$ cat config.mk
export PLATFORM = asap7
export DESIGN_NAME = vga_timing_gen
export DESIGN_NICKNAME = d
export VERILOG_FILES = /design/src/rtl/vga_pkg.sv /design/src/rtl/vga_timing_gen.sv
export SDC_FILE = /design/constraint.sdc
export NUM_CORES = 1
export LEC_CHECK = 0
export BUFFER_PORTS_ARGS = -buffer_cell BUFx2_ASAP7_75t_R
export CAP_MARGIN = 20
export CELL_PAD_IN_SITES_DETAIL_PLACEMENT = 0
export CELL_PAD_IN_SITES_GLOBAL_PLACEMENT = 1
export CORE_MARGIN = 1.5
export CORE_UTILIZATION = 49
export CORNER = BC
export DETAILED_ROUTE_END_ITERATION = 8
export GPL_TIMING_DRIVEN = 0
export PLACE_DENSITY_LB_ADDON = 0.1
export SLEW_MARGIN = 5
export SYNTH_ARGS = -nofsm -noshare
export SYNTH_HDL_FRONTEND = slang
export SYNTH_SLANG_ARGS = --single-unit
$ cat constraint.sdc
# times in ps, capacitances in fF
create_clock -name clk -period 696 [get_ports clk]
set_input_delay 139.2 -clock clk [delete_from_list [all_inputs] [get_ports clk]]
set_output_delay 139.2 -clock clk [all_outputs]
set_load 2 [all_outputs]
$ cat src/rtl/vga_pkg.sv
// Shared types for the VGA timing generator.
//   vga_cfg_t       : one complete timing mode (12-bit fields, 96 bits total).
//   vga_640x480_cfg : standard 640x480 timing (800 x 521 totals).
package vga_pkg;

  typedef struct packed {
    logic [11:0] hcnt;  // visible pixels per line
    logic [11:0] hfp;   // horizontal front porch
    logic [11:0] hsp;   // horizontal sync width
    logic [11:0] hbp;   // horizontal back porch
    logic [11:0] vcnt;  // visible lines per frame
    logic [11:0] vfp;   // vertical front porch
    logic [11:0] vsp;   // vertical sync width
    logic [11:0] vbp;   // vertical back porch
  } vga_cfg_t;

  localparam vga_cfg_t vga_640x480_cfg = '{
    hcnt: 12'd640, hfp: 12'd16, hsp: 12'd96, hbp: 12'd48,
    vcnt: 12'd480, vfp: 12'd10, vsp: 12'd2,  vbp: 12'd29
  };

endpackage

$ cat src/rtl/vga_timing_gen.sv
// VGA timing generator with run-time mode switching.
//
// Ports:
//   clk                  pixel clock
//   rst                  synchronous active-high reset
//   en                   count enable; counters freeze while low
//   cfg                  requested timing mode (vga_pkg::vga_cfg_t)
//   cfg_hpol, cfg_vpol   requested sync polarities (1 = active-high)
//   cfg_valid            single-cycle request to stage cfg/polarities
//   cfg_ack              pulse together with the frame_start of a newly applied mode
//   cfg_err              pulse one cycle after a rejected request
//   hsync, vsync         sync outputs with polarity applied
//   disp_en              high inside the visible area
//   hpos, vpos           current column / row
//   line_start           pulse at column 0
//   frame_start          pulse at (0,0)
//
// Line order is active, front porch, sync, back porch (same vertically).
// All outputs are registered one cycle behind the h/v counter state.
module vga_timing_gen
  import vga_pkg::*;
#(
  parameter vga_cfg_t DEFAULT_CFG  = vga_640x480_cfg,
  parameter logic     DEFAULT_HPOL = 1'b0,
  parameter logic     DEFAULT_VPOL = 1'b0
) (
  input  logic        clk,
  input  logic        rst,
  input  logic        en,
  input  vga_cfg_t    cfg,
  input  logic        cfg_hpol,
  input  logic        cfg_vpol,
  input  logic        cfg_valid,
  output logic        cfg_ack,
  output logic        cfg_err,
  output logic        hsync,
  output logic        vsync,
  output logic        disp_en,
  output logic [11:0] hpos,
  output logic [11:0] vpos,
  output logic        line_start,
  output logic        frame_start
);

  // Modes are kept as precomputed boundaries so the per-pixel compare path
  // carries no adders.
  typedef struct packed {
    logic [11:0] h_act;   // first non-visible column
    logic [11:0] hs_beg;  // first sync column
    logic [11:0] hs_end;  // first column after sync
    logic [11:0] h_last;  // HT-1
    logic [11:0] v_act;
    logic [11:0] vs_beg;
    logic [11:0] vs_end;
    logic [11:0] v_last;  // VT-1
  } tim_t;

  function automatic tim_t derive(input vga_cfg_t c);
    tim_t t;
    t.h_act  = c.hcnt;
    t.hs_beg = c.hcnt + c.hfp;
    t.hs_end = t.hs_beg + c.hsp;
    t.h_last = t.hs_end + c.hbp - 12'd1;
    t.v_act  = c.vcnt;
    t.vs_beg = c.vcnt + c.vfp;
    t.vs_end = t.vs_beg + c.vsp;
    t.v_last = t.vs_end + c.vbp - 12'd1;
    return t;
  endfunction

  localparam tim_t DEFAULT_TIM = derive(DEFAULT_CFG);

  // Active mode, pending mode and counters
  tim_t        r_act;
  logic        r_hpol;
  logic        r_vpol;
  tim_t        r_pend;
  logic        r_pend_hpol;
  logic        r_pend_vpol;
  logic        r_pending;
  logic        r_ack_due;
  logic [11:0] r_h;
  logic [11:0] r_v;

  // Registered outputs
  logic        r_cfg_ack;
  logic        r_cfg_err;
  logic        r_hsync;
  logic        r_vsync;
  logic        r_disp_en;
  logic [11:0] r_hpos;
  logic [11:0] r_vpos;
  logic        r_line_start;
  logic        r_frame_start;

  // Request validation (totals computed wide so 12-bit overflow is caught)
  logic [13:0] w_ht;
  logic [13:0] w_vt;
  logic        w_req_bad;
  tim_t        w_req_tim;

  // Counter decode
  logic        w_h_last;
  logic        w_v_last;
  logic        w_wrap;
  logic        w_hs_act;
  logic        w_vs_act;
  logic        w_vis;

  always_comb begin
    w_ht      = 14'(cfg.hcnt) + 14'(cfg.hfp) + 14'(cfg.hsp) + 14'(cfg.hbp);
    w_vt      = 14'(cfg.vcnt) + 14'(cfg.vfp) + 14'(cfg.vsp) + 14'(cfg.vbp);
    w_req_bad = (cfg.hcnt == '0) || (cfg.hsp == '0) ||
                (cfg.vcnt == '0) || (cfg.vsp == '0) ||
                (w_ht > 14'd4095) || (w_vt > 14'd4095);
    w_req_tim = derive(cfg);
  end

  always_comb begin
    w_h_last = (r_h == r_act.h_last);
    w_v_last = (r_v == r_act.v_last);
    w_wrap   = w_h_last && w_v_last;
    w_hs_act = (r_h >= r_act.hs_beg) && (r_h < r_act.hs_end);
    w_vs_act = (r_v >= r_act.vs_beg) && (r_v < r_act.vs_end);
    w_vis    = (r_h < r_act.h_act) && (r_v < r_act.v_act);
  end

  always_ff @(posedge clk) begin
    if (rst) begin
      r_act         <= DEFAULT_TIM;
      r_hpol        <= DEFAULT_HPOL;
      r_vpol        <= DEFAULT_VPOL;
      r_pend        <= DEFAULT_TIM;
      r_pend_hpol   <= DEFAULT_HPOL;
      r_pend_vpol   <= DEFAULT_VPOL;
      r_pending     <= 1'b0;
      r_ack_due     <= 1'b0;
      r_h           <= '0;
      r_v           <= '0;
      r_cfg_ack     <= 1'b0;
      r_cfg_err     <= 1'b0;
      r_hsync       <= ~DEFAULT_HPOL;
      r_vsync       <= ~DEFAULT_VPOL;
      r_disp_en     <= 1'b0;
      r_hpos        <= '0;
      r_vpos        <= '0;
      r_line_start  <= 1'b0;
      r_frame_start <= 1'b0;
    end else begin
      r_cfg_err <= cfg_valid && w_req_bad;

      if (en) begin
        // Outputs reflect the counter state of this cycle.
        r_hpos        <= r_h;
        r_vpos        <= r_v;
        r_disp_en     <= w_vis;
        r_hsync       <= ~(w_hs_act ^ r_hpol);
        r_vsync       <= ~(w_vs_act ^ r_vpol);
        r_line_start  <= (r_h == '0);
        r_frame_start <= (r_h == '0) && (r_v == '0);
        // r_ack_due is only set on a wrap, so the state here is (0,0) and
        // the ack lands on the same output cycle as frame_start.
        r_cfg_ack     <= r_ack_due;
        r_ack_due     <= 1'b0;

        if (w_h_last) begin
          r_h <= '0;
          r_v <= w_v_last ? '0 : r_v + 12'd1;
        end else begin
          r_h <= r_h + 12'd1;
        end

        // Mode switch only on the frame wrap. A request arriving in this
        // same cycle is written below and waits for the next wrap, since
        // r_pend here still holds the previously staged value.
        if (w_wrap && r_pending) begin
          r_act     <= r_pend;
          r_hpol    <= r_pend_hpol;
          r_vpol    <= r_pend_vpol;
          r_pending <= 1'b0;
          r_ack_due <= 1'b1;
        end
      end else begin
        r_disp_en     <= 1'b0;
        r_hsync       <= ~r_hpol;
        r_vsync       <= ~r_vpol;
        r_line_start  <= 1'b0;
        r_frame_start <= 1'b0;
        r_cfg_ack     <= 1'b0;
      end

      // Latest accepted request wins; overrides the pending clear above.
      if (cfg_valid && !w_req_bad) begin
        r_pend      <= w_req_tim;
        r_pend_hpol <= cfg_hpol;
        r_pend_vpol <= cfg_vpol;
        r_pending   <= 1'b1;
      end
    end
  end

  assign cfg_ack     = r_cfg_ack;
  assign cfg_err     = r_cfg_err;
  assign hsync       = r_hsync;
  assign vsync       = r_vsync;
  assign disp_en     = r_disp_en;
  assign hpos        = r_hpos;
  assign vpos        = r_vpos;
  assign line_start  = r_line_start;
  assign frame_start = r_frame_start;

endmodule

Yosys cells after proc, flatten, opt, wreduce, memory -nomap -nowiden
Index checks and enable logic that the tools add are counted.
- logic and storage cells: 100
- register bits: 253
- reductions and logical operators: 26
- multiplexer cells: 8
- $add $sub $neg: 16
- bitwise gates (word level): 7
- eq/ne operators: 2
- order comparisons: 8
- operators by type and width (kind ; count):
    $add 12x12->12 ; 6
    $logic_not 12->1 ; 6
    $lt 12x12->1 ; 4
    $add 13x12->14 ; 2
    $add 14x12->14 ; 2
    $gt 14x12->1 const B ; 2
    $add 12x12->13 ; 2
    $add 12x1->12 const B ; 2
    $eq 12x12->1 ; 2
    $ge 12x12->1 ; 2
    $mux 12 ; 2
    $sub 12x1->12 const B ; 2
    $logic_and 1x1->1 ; 8
    $mux 1 ; 6
    $reduce_and 2->1 ; 3
    $logic_or 1x1->1 ; 5
    $not 1->1 ; 5
    $reduce_bool 2->1 ; 2
    $reduce_or 2->1 ; 1
    $xor 1x1->1 ; 2
    $logic_not 1->1 ; 1

Longest topological paths before layout
Gate-level depths: netlist (run 1).
- depth in word-level cells: 10
- depth in mapped cells: 22
- gate-level depth less buffers: 22

Worst setup path after synthesis (run 1)
OpenSTA, ideal clock, no wires.
- path type: input to register
- from: input port cfg[84] (netlist bit)
- to: register r_pend[59] (netlist bit)
- required time: 680.8 ps
- path buffers: 0
- path slack: 38.4 ps
- cell stages on the path: 21
- data arrival time: 642.5 ps
- cells stage by stage: AND2x2 > FAx1 > XNOR2x2 > XNOR2x2 > FAx1 > FAx1 > INVx1 > FAx1 > XOR2x2 > FAx1 > INVx1 > FAx1 > INVx1 > FAx1 > OR3x1 > OA31x2 > MAJx2 > OA211x2 > AO221x1 > AOI21x1 > OA31x2
- cells in the longest elaborated chain, start to end: 8
- elaborated cells on any way between the ends: 16
- ends and longest elaborated chain (what ; RTL line ; RTL):
    start, declared ; vga_timing_gen.sv:30 ; input vga_cfg_t cfg,
    $add 12x12->13 / $logic_not 12->1 (equally long branches) ; vga_timing_gen.sv:111, vga_timing_gen.sv:113 ;
    $add 13x12->14 / $logic_or 1x1->1 (equally long branches) ; vga_timing_gen.sv:111, vga_timing_gen.sv:113 ;
    $add 14x12->14 / $logic_or 1x1->1 (equally long branches) ; vga_timing_gen.sv:111, vga_timing_gen.sv:113 ;
    $gt 14x12->1 / $logic_or 1x1->1 (equally long branches) ; vga_timing_gen.sv:115, vga_timing_gen.sv:114 ;
    $logic_or 1x1->1 ; vga_timing_gen.sv:114 ; (cfg.vcnt == '0) || (cfg.vsp == '0) ||
    $logic_or 1x1->1 ; vga_timing_gen.sv:115 ; (w_ht > 14'd4095) || (w_vt > 14'd4095);
    $logic_not 1->1 ; vga_timing_gen.sv:193 ; if (cfg_valid && !w_req_bad) begin
    $logic_and 1x1->1 ; vga_timing_gen.sv:193 ;
    end signal, assigned ; vga_timing_gen.sv:194 ; r_pend <= w_req_tim;
    end, declared ; vga_timing_gen.sv:77 ; tim_t r_pend;
Parallel ways exist; a longest one is shown, timed or not.
A chain may end at the register's enable or synchronous reset.

==> results of run 1 <==
## Yosys cell counts, types with 4 or more instances
master,instances
NOR3x1,5
AO22x1,15
BUFx3,8
AOI221x1,6
XOR2x2,30
OA31x2,10
NAND3x1,10
AO221x1,13
OA211x2,174
DFFHQNx1,253
AND4x1,24
OR2x2,65
AO21x2,4
OR4x1,16
XNOR2x1,8
AND3x1,46
AO211x2,8
AO31x2,9
INVx1,266
AND2x2,55
OAI21x1,20
OR5x1,12
OA222x2,4
MAJx2,67
AO21x1,118
OA21x2,34
XNOR2x2,105
OR3x1,43
OA22x2,8
NAND2x1,326
FAx1,65
AND5x1,10
BUFx2,104
AOI211x1,10
NOR2x1,34
AOI21x1,22
## metrics by stage
stage          hold WS [ps]  TNS [ps]
2_1_floorplan         36.26         0
3_3_place_gp          37.03    -24.32
3_5_place_dp          37.49    -26.09
4_1_cts               34.32         0
5_1_grt               34.68         0
6_report              34.65         0
## layout make-up
type / instances / area [um^2] / area share
clock buffers: 21 / 5.628 / 0.02022
clock inverters: 3 / 0.2187 / 0.0007858
inverters: 268 / 11.75 / 0.04223
repair buffers: 130 / 9.477 / 0.03405
plain buffers: 116 / 8.835 / 0.03175
multi-input cells: 1411 / 163.7 / 0.5883
well taps: 168 / 4.899 / 0.01760
flip-flops and latches: 253 / 73.77 / 0.2651
## registers in the layout (all words and copies together), names as in the netlist
signal	count
line_start	1
vpos	12
r_pend_hpol	1
disp_en	1
r_ack_due	1
r_h	12
frame_start	1
r_act	96
r_pending	1
r_v	12
r_hpol	1
r_vpol	1
cfg_ack	1
cfg_err	1
vsync	1
hsync	1
r_pend_vpol	1
hpos	12
r_pend	96
## worst max-delay path by stage
stage / from / endpoint / slack, ps / cells after the start
floorplan: cfg[84] / r_pend[59] / 38 / 21
global placement: cfg[84] / r_pend[59] / -24 / 22
detailed placement: cfg[84] / r_pend[59] / -26 / 22
CTS: cfg[84] / r_pend[59] / 43 / 22
global route: cfg[84] / r_pend[59] / 19 / 22
finish: cfg[84] / r_pend[59] / 46 / 22
## metal layers
layer	vias to the layer above	wire (um)
M1	7041	-
M2	10180	2581
M6	0	0
M3	854	2747
M5	0	77
M4	64	438
M7	-	0
## logic make-up (layout without fill, tap and decap cells)
group | count (synthesis) | after routing | synth area share
AND/OR/NAND/NOR | 661 | 661 | 0.2374
AO/OA/AOI/OAI | 475 | 475 | 0.2221
buffers and inverters | 384 | 538 | 0.07977
flip-flops | 253 | 253 | 0.2859
XOR/XNOR | 143 | 143 | 0.08932
adder cells (fa/ha/maj) | 132 | 132 | 0.08548
## critical path, cell delays in order
cell and delay, ps:
BUFx2 17, AND2x2 18, FAx1 31, INVx1 18, FAx1 26, FAx1 24, FAx1 39, INVx1 21
FAx1 74, XOR2x2 39, FAx1 13, INVx1 12, FAx1 20, INVx1 19, FAx1 27, OR3x1 28
OA31x2 27, MAJx2 24, OA211x2 22, AO221x1 29, AOI21x1 14, OA31x2 20
## placed cells by master (no fill, tap or decap), types with 20 or more instances in the layout
master    instances
OR3x1            43
XNOR2x2         105
NAND2x1         326
BUFx2           236
OA211x2         174
AND3x1           46
OR2x2            65
OA21x2           34
FAx1             65
AND2x2           55
AOI21x1          22
MAJx2            67
DFFHQNx1        253
XOR2x2           30
NOR2x1           34
OAI21x1          20
AND4x1           24
INVx1           266
AO21x1          118
## report_power, final
| part | switching, mW | total (mW) | leakage [nW] | internal [mW] |
|---|---|---|---|---|
| sequential | 0.0225 | 0.616 | 38.7 | 0.593 |
| clock | 0.193 | 0.420 | 5.69 | 0.227 |
| combinational | 0.392 | 0.790 | 150 | 0.398 |
==> qor.txt, run 1 <==
routed length per placed instance: 2.466 um
VDD IR max: 2.311 mV
Initial Util: 0.4970
relative slew slack: 0.7002
max-cap violations: 0
clock period minus worst slack: 649.7 ps
Fillers: 2782
ant diodes: 0
Syn. warnings: 1
hold path start: r_ack_due
largest fanout on the critical path: 6
Hold Path Cell Cnt: 1
final layout net count: 2361
P&R area growth vs syn: 7.836%
Critical Path RT: 751 ps
Non-Filler Instances: 2370
CTS resizes: 0
final hold vios: 0
Min-Delay Path Class: flop to flop
Avg Inst Size Synth: 0.1260 um^2
Synth Instances: 2048
Fmax: 1539 MHz
crit path DAT: 705 ps
Die Wd: 25.95 um
Max Buffers Root-to-Sink: 3
count of pins over their slew limit: 0
CTS Buf Count: 14
Synth top area share: 0.2859
Yosys reg bits: 253
library cells used by synthesis: 58
grt M3 use: 0.2009
routing usage on M4: 0.01560
Worst-Skew Late Latency: 63 ps
routability cong.: 0.5695
first-pass GRT wire length: 8.793 mm
H-tree Lvls: 1
ratio of cells with drive above 1 in the final layout: 0.3960
Final ANT Viol Nets: 0
core area: 519.3 um^2
vias in the first global route: 16130
hold buffer count at CTS: 0
critical path class: input port to flop
Post-CTS Setup Inserts: 0
M2 usage: 0.2621
Area contributors post-synth: DFFHQNx1 29%, NAND2x1 11%, OA211x2 7.9%
CTS tree: done
slack of the worst reg-to-reg path: 303 ps
Worst Hold End: cfg_ack
Layout Utilization: 0.5359
initial DRC count: 447
# DRC: 0
die footprint: 673.4 um^2
measured slew at the worst slew-check pin: 95.92 ps
synthesized net count: 2215
Final period util: 0.9335
Cell Area, Synth: 258.1 um^2
skew final: 6.041 ps
Root Driver: BUFx8
num ports: 133
cell leakage power: 193.9 nW
status: finished clean
largest net degree at the start of global routing: 27
fin area: 278.3 um^2
All-Layer GR Usage: 0.1014
Site Rows: 84
ys async rst share: 0
clock transition at the registers of the reported paths: 15 ps
TritonRoute pass-1 iters: 4
DP HPWL: 4.910 mm
via/cell ratio: 7.655
reg2reg end: r_v[10]
Placed Cells: 2346
CP endpoint kind: flop
routed via count: 18140
Critical Path Source Type: input port
FF-to-FF path depth: 13
pre-CTS WS: -26.09 ps
Routed Wire Length: 5.845 mm
grt peak-use layer: M2
Final WS setup: 46.27 ps
grt total ovfl: 0
RSZ-0062 raised after global routing: false
Post-synth top flop: DFFHQNx1
sequential share of the synthesized area: 0.2859
die height: 25.95 um
Port Buffer Count: 130
final setup violation count: 0
R2R Path Start: r_h[4]
clock sink count: 253
total chip power: 1.826 mW
Power Density: 6560 nW/um^2
Post-DP Area: 272.5 um^2
Yosys top cell by area: DFFHQNx1
No activity file was read; power rests on OpenSTA's default activity.
==> inputs of run 2 (changes only) <==
--- a/config.mk
+++ b/config.mk
@@ -15,6 +15,7 @@
 export DETAILED_ROUTE_END_ITERATION = 8
 export GPL_TIMING_DRIVEN = 0
 export PLACE_DENSITY_LB_ADDON = 0.1
+export RECOVER_POWER = 100
 export SLEW_MARGIN = 5
 export SYNTH_ARGS = -nofsm -noshare
 export SYNTH_HDL_FRONTEND = slang
==> run 2 against run 1 <==
Net effect: cell area about the same; via count about the same; critical path depth is the same; global-route usage did not move; cell count unchanged; clock skew is the same; clock power hardly changed; flip-flop and latch count is the same.
==> qor.txt, run 2 (same netlist as run 1, synthesis figures left out) <==
status: finished clean
crit path DAT: 705 ps (about the same)
CTS tree: done
max-cap violations: 0 (unchanged)
# DRC: 0 (unchanged)
H-tree Lvls: 1 (unchanged)
CP startpoint: cfg[84]
Routed Wire Length: 5.844 mm (about the same)
routed via count: 18150 (+0.050%)
Power Density: 6561 nW/um^2 (about the same)
final setup violation count: 0 (unchanged)
Placed Cells: 2346 (unchanged)
num ports: 133 (unchanged)
vias in the first global route: 16130 (unchanged)
CTS resizes: 0 (unchanged)
worst-path cell chain: BUFx2, AND2x2, FAx1, INVx1, FAx1, FAx1, FAx1, INVx1, FAx1, XOR2x2, FAx1, INVx1, FAx1, INVx1, FAx1, OR3x1, OA31x2, MAJx2, OA211x2, AO221x1, AOI21x1, OA31x2
clock transition at the registers of the reported paths: 15 ps (about the same)
Max Buffers Root-to-Sink: 3 (unchanged)
Fmax: 1539 MHz (about the same)
count of pins over their slew limit: 0 (unchanged)
CP endpoint kind: flop
Final period util: 0.9335 (about the same)
Layout Utilization: 0.5359 (about the same)
ratio of cells with drive above 1 in the final layout: 0.3960 (unchanged)
first-pass GRT wire length: 8.793 mm (unchanged)
final layout net count: 2361 (unchanged)
Port Buffer Count: 130 (unchanged)
Min-Delay Path Class: flop to flop
Post-CTS Setup Inserts: 0 (unchanged)
commonest cells after routing, fill and taps aside: 326 x NAND2x1, 266 x INVx1, 253 x DFFHQNx1, 238 x BUFx2, 174 x OA211x2
RSZ-0062 raised after global routing: false
final hold vios: 0 (unchanged)
cell repeated most along the worst path: FAx1
P&R area growth vs syn: 7.824% (about the same)
Root Driver: BUFx8
worst path bufs/invs: 5 (unchanged)
slowest stage delay, CP: 74 ps (about the same)
routability cong.: 0.5695 (unchanged)
grt total ovfl: 0 (unchanged)
R2R Path Start: r_h[4]
Final ANT Viol Nets: 0 (unchanged)
commonest non-fill, non-tap cell in the layout: NAND2x1
Site Rows: 84 (unchanged)
initial DRC count: 447 (unchanged)
slack of the worst reg-to-reg path: 303 ps (about the same)
clock period minus worst slack: 649.7 ps (+0.006500 ps)
CP endpoint: r_pend[59]
measured slew at the worst slew-check pin: 95.92 ps (unchanged)
FF-to-FF path depth: 13 (unchanged)
critical path class: input port to flop
hold buffer count at CTS: 0 (unchanged)
Initial Util: 0.4970 (unchanged)
Worst-Skew Late Latency: 63 ps (about the same)
Worst path top cell family by delay: adder cells
largest registers: r_act (96), r_pend (96)
Die Wd: 25.95 um (unchanged)
largest net degree at the start of global routing: 27 (unchanged)
Critical Path Source Type: input port
DP HPWL: 4.910 mm (unchanged)
via/cell ratio: 7.659 (about the same)
die footprint: 673.4 um^2 (unchanged)
cell leakage power: 193.8 nW (about the same)
Critical Path RT: 751 ps (about the same)
VDD IR max: 2.318 mV (+0.26%)
core area: 519.3 um^2 (unchanged)
relative slew slack: 0.7002 (unchanged)
reg2reg end: r_v[10]
skew final: 6.041 ps (unchanged)
ant diodes: 0 (unchanged)
clock sink count: 253 (unchanged)
TritonRoute pass-1 iters: 4 (unchanged)
Non-Filler Instances: 2370 (unchanged)
Hold Path Cell Cnt: 1 (unchanged)
die height: 25.95 um (unchanged)
routed length per placed instance: 2.466 um (about the same)
All-Layer GR Usage: 0.1014 (unchanged)
crit path max-delay cell type: FAx1
largest fanout on the critical path: 6 (unchanged)
CTS Buf Count: 14 (unchanged)
Critical Path Stages: 22 (unchanged)
-- run 2: cell types whose count changed in the layout (fill, tap and decap cells not counted) --
cell	delta
BUFx3	-2
BUFx2	+2
-- run 2: worst register-to-register path: stages, from the launching register on --
cell and delay [ps]:
DFFHQNx1 54, INVx1 30, OR2x2 23, OA211x2 19, AND5x1 32, NAND2x1 16, OR2x2 24, OR3x1 29
OR3x1 32, OR3x1 30, OR2x2 24, OR3x1 30, XNOR2x2 24, AND2x2 14
-- run 2: worst min path at each step --
stage | from | end
2_1_floorplan | r_ack_due | cfg_ack
3_3_place_gp | r_ack_due | cfg_ack
3_5_place_dp | r_ack_due | cfg_ack
4_1_cts | r_ack_due | cfg_ack
5_1_grt | r_ack_due | cfg_ack
6_report | r_ack_due | cfg_ack
-- run 2: metrics by stage --
stage	setup WS [ps]	hold slack, ps	power, mW	setup TNS (ps)	instance area [um^2]
4_1_cts	43.44	34.32	1.831	0	278.3
2_1_floorplan	38.39	36.26	1.324	0	258.1
5_1_grt	19.39	34.68	1.877	0	278.3
6_report	46.26	34.65	1.826	0	278.3
3_5_place_dp	-26.09	37.49	1.426	-26.09	272.5
3_3_place_gp	-24.32	37.03	1.420	-24.32	272.5
-- run 2: routing by layer --
metal | GRT usage | wire [um]
M7 | 0 | 0
M6 | 0 | 0
M5 | 0.01182 | 77
M4 | 0.01560 | 438
M3 | 0.2009 | 2747
M2 | 0.2621 | 2580
-- run 2: where the power goes --
part	leakage, nW	total [mW]	internal [mW]	switching, mW
Clock	5.69	0.420	0.227	0.193
Combinational	149	0.790	0.398	0.392
Sequential	38.7	0.616	0.593	0.0226
-- run 2: cell type report --
cell class,instances,area (um^2)
clock inverters,3,0.2187
well taps,168,4.899
fillers,2783,241.0
multi-input cells,1411,163.7
clock buffers,21,5.628
plain buffers,116,8.806
inverters,268,11.75
flip-flops and latches,253,73.77
repair buffers,130,9.477
==> inputs of run 3 (changes only) <==
--- a/config.mk
+++ b/config.mk
@@ -5,7 +5,7 @@
 export SDC_FILE = /design/constraint.sdc
 export NUM_CORES = 1
 export LEC_CHECK = 0
-export BUFFER_PORTS_ARGS = -buffer_cell BUFx2_ASAP7_75t_R
+export BUFFER_PORTS_ARGS = -buffer_cell BUFx3_ASAP7_75t_R
 export CAP_MARGIN = 20
 export CELL_PAD_IN_SITES_DETAIL_PLACEMENT = 0
 export CELL_PAD_IN_SITES_GLOBAL_PLACEMENT = 1
@@ -16,7 +16,6 @@
 export GPL_TIMING_DRIVEN = 0
 export PLACE_DENSITY_LB_ADDON = 0.1
 export RECOVER_POWER = 100
-export SLEW_MARGIN = 5
 export SYNTH_ARGS = -nofsm -noshare
 export SYNTH_HDL_FRONTEND = slang
 export SYNTH_SLANG_ARGS = --single-unit
==> constraint.sdc (replaced) <==
# times in ps, capacitances in fF
create_clock -name clk -period 660 [get_ports clk]
set_input_delay 132 -clock clk [delete_from_list [all_inputs] [get_ports clk]]
set_output_delay 132 -clock clk [all_outputs]
set_load 2 [all_outputs]
==> run 3 against run 2 <==
Net effect: critical endpoint unchanged; cell area grew 0.30%; first-iteration DRC count shrank 1.1%; sequential share of layout area shrank 0.080 points; global-route usage grew 0.058 points; count of clock-buffer cells in the layout shrank 1; clock power shrank 3%; routed wire length grew 0.31%.
==> qor.txt, run 3 (same netlist as run 1, synthesis figures left out) <==
slowest stage delay, CP: 41 ps (-33 ps)
crit path DAT: 688 ps (-16 ps)
largest net degree at the start of global routing: 27 (unchanged)
Fmax: 1576 MHz
die footprint: 673.4 um^2 (unchanged)
Final ANT Viol Nets: 0 (unchanged)
TritonRoute pass-1 iters: 4 (unchanged)
Hold Path Cell Cnt: 1 (unchanged)
relative slew slack: 0.7076 (+0.007380)
Placed Cells: 2346 (unchanged)
count of pins over their slew limit: 0 (unchanged)
grt total ovfl: 0 (unchanged)
VDD IR max: 2.276 mV (-1.8%)
Min-Delay Path Class: flop to flop
Root Driver: BUFx8
CTS resizes: 0 (unchanged)
skew final: 7.662 ps (+1.621 ps)
largest registers: r_act (96), r_pend (96)
status: finished clean
worst-path cell chain: BUFx3, AND2x2, FAx1, INVx1, FAx1, FAx1, FAx1, INVx1, FAx1, XOR2x2, XNOR2x2, XNOR2x2, FAx1, INVx1, FAx1, OR3x1, OA31x2, MAJx2, OA211x2, AO221x1, AOI21x1, OA31x2
Final period util: 0.9617
ratio of cells with drive above 1 in the final layout: 0.3960 (unchanged)
vias in the first global route: 16390 (+1.6%)
Port Buffer Count: 130 (unchanged)
Critical Path Source Type: input port
All-Layer GR Usage: 0.1020 (+0.0005756)
largest fanout on the critical path: 6 (unchanged)
FF-to-FF path depth: 13 (unchanged)
slack of the worst reg-to-reg path: 272 ps (-31 ps)
cell leakage power: 195.3 nW (+0.76%)
P&R area growth vs syn: 8.152%
core area: 519.3 um^2 (unchanged)
Critical Path RT: 714 ps (-37 ps)
# DRC: 0 (unchanged)
die height: 25.95 um (unchanged)
Routed Wire Length: 5.862 mm (+0.31%)
max-cap violations: 0 (unchanged)
Worst-Skew Late Latency: 65 ps (+2 ps)
Max Buffers Root-to-Sink: 3 (unchanged)
DP HPWL: 4.915 mm (about the same)
Initial Util: 0.4970 (unchanged)
R2R Path Start: r_h[4]
setup_tns: 0 ps (unchanged)
Power Density: 6804 nW/um^2 (+3.7%)
Die Wd: 25.95 um (unchanged)
CP endpoint kind: flop
ant diodes: 0 (unchanged)
measured slew at the worst slew-check pin: 93.56 ps (-2.362 ps)
hold path start: r_ack_due
commonest non-fill, non-tap cell in the layout: NAND2x1
final hold vios: 0 (unchanged)
clock period minus worst slack: 634.7 ps
Worst Hold End: cfg_ack
CTS Buf Count: 14 (unchanged)
final setup violation count: 0 (unchanged)
via/cell ratio: 7.651 (about the same)
clock sink count: 253 (unchanged)
CTS tree: done
Non-Filler Instances: 2370 (unchanged)
routed via count: 18130 (-0.099%)
final layout net count: 2362 (+0.042%)
reg2reg end: r_v[10]
routed length per placed instance: 2.473 um (+0.31%)
H-tree Lvls: 1 (unchanged)
clock transition at the registers of the reported paths: 16 ps (about the same)
critical path class: input port to flop
initial DRC count: 442 (-1.1%)
cell repeated most along the worst path: FAx1
first-pass GRT wire length: 8.888 mm (+1.1%)
commonest cells after routing, fill and taps aside: 326 x NAND2x1, 266 x INVx1, 253 x DFFHQNx1, 174 x OA211x2, 143 x BUFx2
RSZ-0062 raised after global routing: false
routability cong.: 0.5714 (+0.33%)
Site Rows: 84 (unchanged)
crit path max-delay cell type: FAx1
num ports: 133 (unchanged)
==> run 3: worst max-delay path: cells and delay by family <==
family                   cells  cell delay (ps)
adder cells (fa/ha/maj)      8              231
AO/OA/AOI/OAI                5              111
XOR/XNOR                     3               88
buffers and inverters        4               73
AND/OR/NAND/NOR              2               45
==> run 3: layer usage <==
metal | routed length, um | vias to the layer above | share of wire | global-route usage
M7 | 0 | - | 0 | 0
M1 | - | 7049 | - | -
M4 | 387 | 62 | 0.066 | 0.01509
M2 | 2639 | 10210 | 0.45 | 0.2643
M5 | 76 | 0 | 0.013 | 0.01176
M6 | 0 | 0 | 0 | 0
M3 | 2758 | 815 | 0.47 | 0.2020
==> run 3: layout make-up <==
| cell class | count | area, um^2 |
|---|---|---|
| fill | 2750 | 240.2 |
| multi-input combinational | 1411 | 163.7 |
| sequential | 253 | 73.77 |
| inverter | 268 | 11.75 |
| timing repair buffer | 131 | 10.96 |
| buffer | 116 | 8.806 |
| clock buffer | 20 | 4.943 |
| tap | 168 | 4.899 |
| clock inverter | 3 | 0.2624 |
==> run 3: worst max path at each step <==
stage / start / endpoint / slack, ps / depth (start not counted)
2_1_floorplan: cfg[84] / r_pend[59] / 10 / 21
3_3_place_gp: cfg[84] / r_pend[59] / -49 / 22
3_5_place_dp: cfg[84] / r_pend[59] / -50 / 22
4_1_cts: cfg[84] / r_pend[59] / 21 / 22
5_1_grt: cfg[84] / r_pend[59] / 5 / 22
6_report: cfg[84] / r_pend[59] / 25 / 22
==> run 3: power breakdown <==
group          internal, mW  leakage [nW]  switching (mW)
logic                 0.426           152           0.414
clock network         0.209          5.01           0.201
registers             0.626          38.7          0.0239
==> run 3: metrics by stage <==
step | total power [mW] | setup WS [ps] | utilization | instance area (um^2) | hold slack (ps)
after CTS | 1.904 | 21.46 | 0.5384 | 279.6 | 37.57
after detailed placement | 1.511 | -49.58 | 0.5283 | 274.4 | 37.46
after global routing | 1.953 | 5.403 | 0.5375 | 279.1 | 38.00
after floorplan | 1.396 | 9.594 | - | 258.1 | 36.26
after global placement | 1.504 | -49.21 | 0.5283 | 274.4 | 37.04
final | 1.899 | 25.29 | 0.5375 | 279.1 | 37.33
==> run 3: what timing repair did <==
action / CTS / global route
setup buffers: 0 / 1
setup endpoints to repair: 0 / 1
hold buffers: 0 / 0
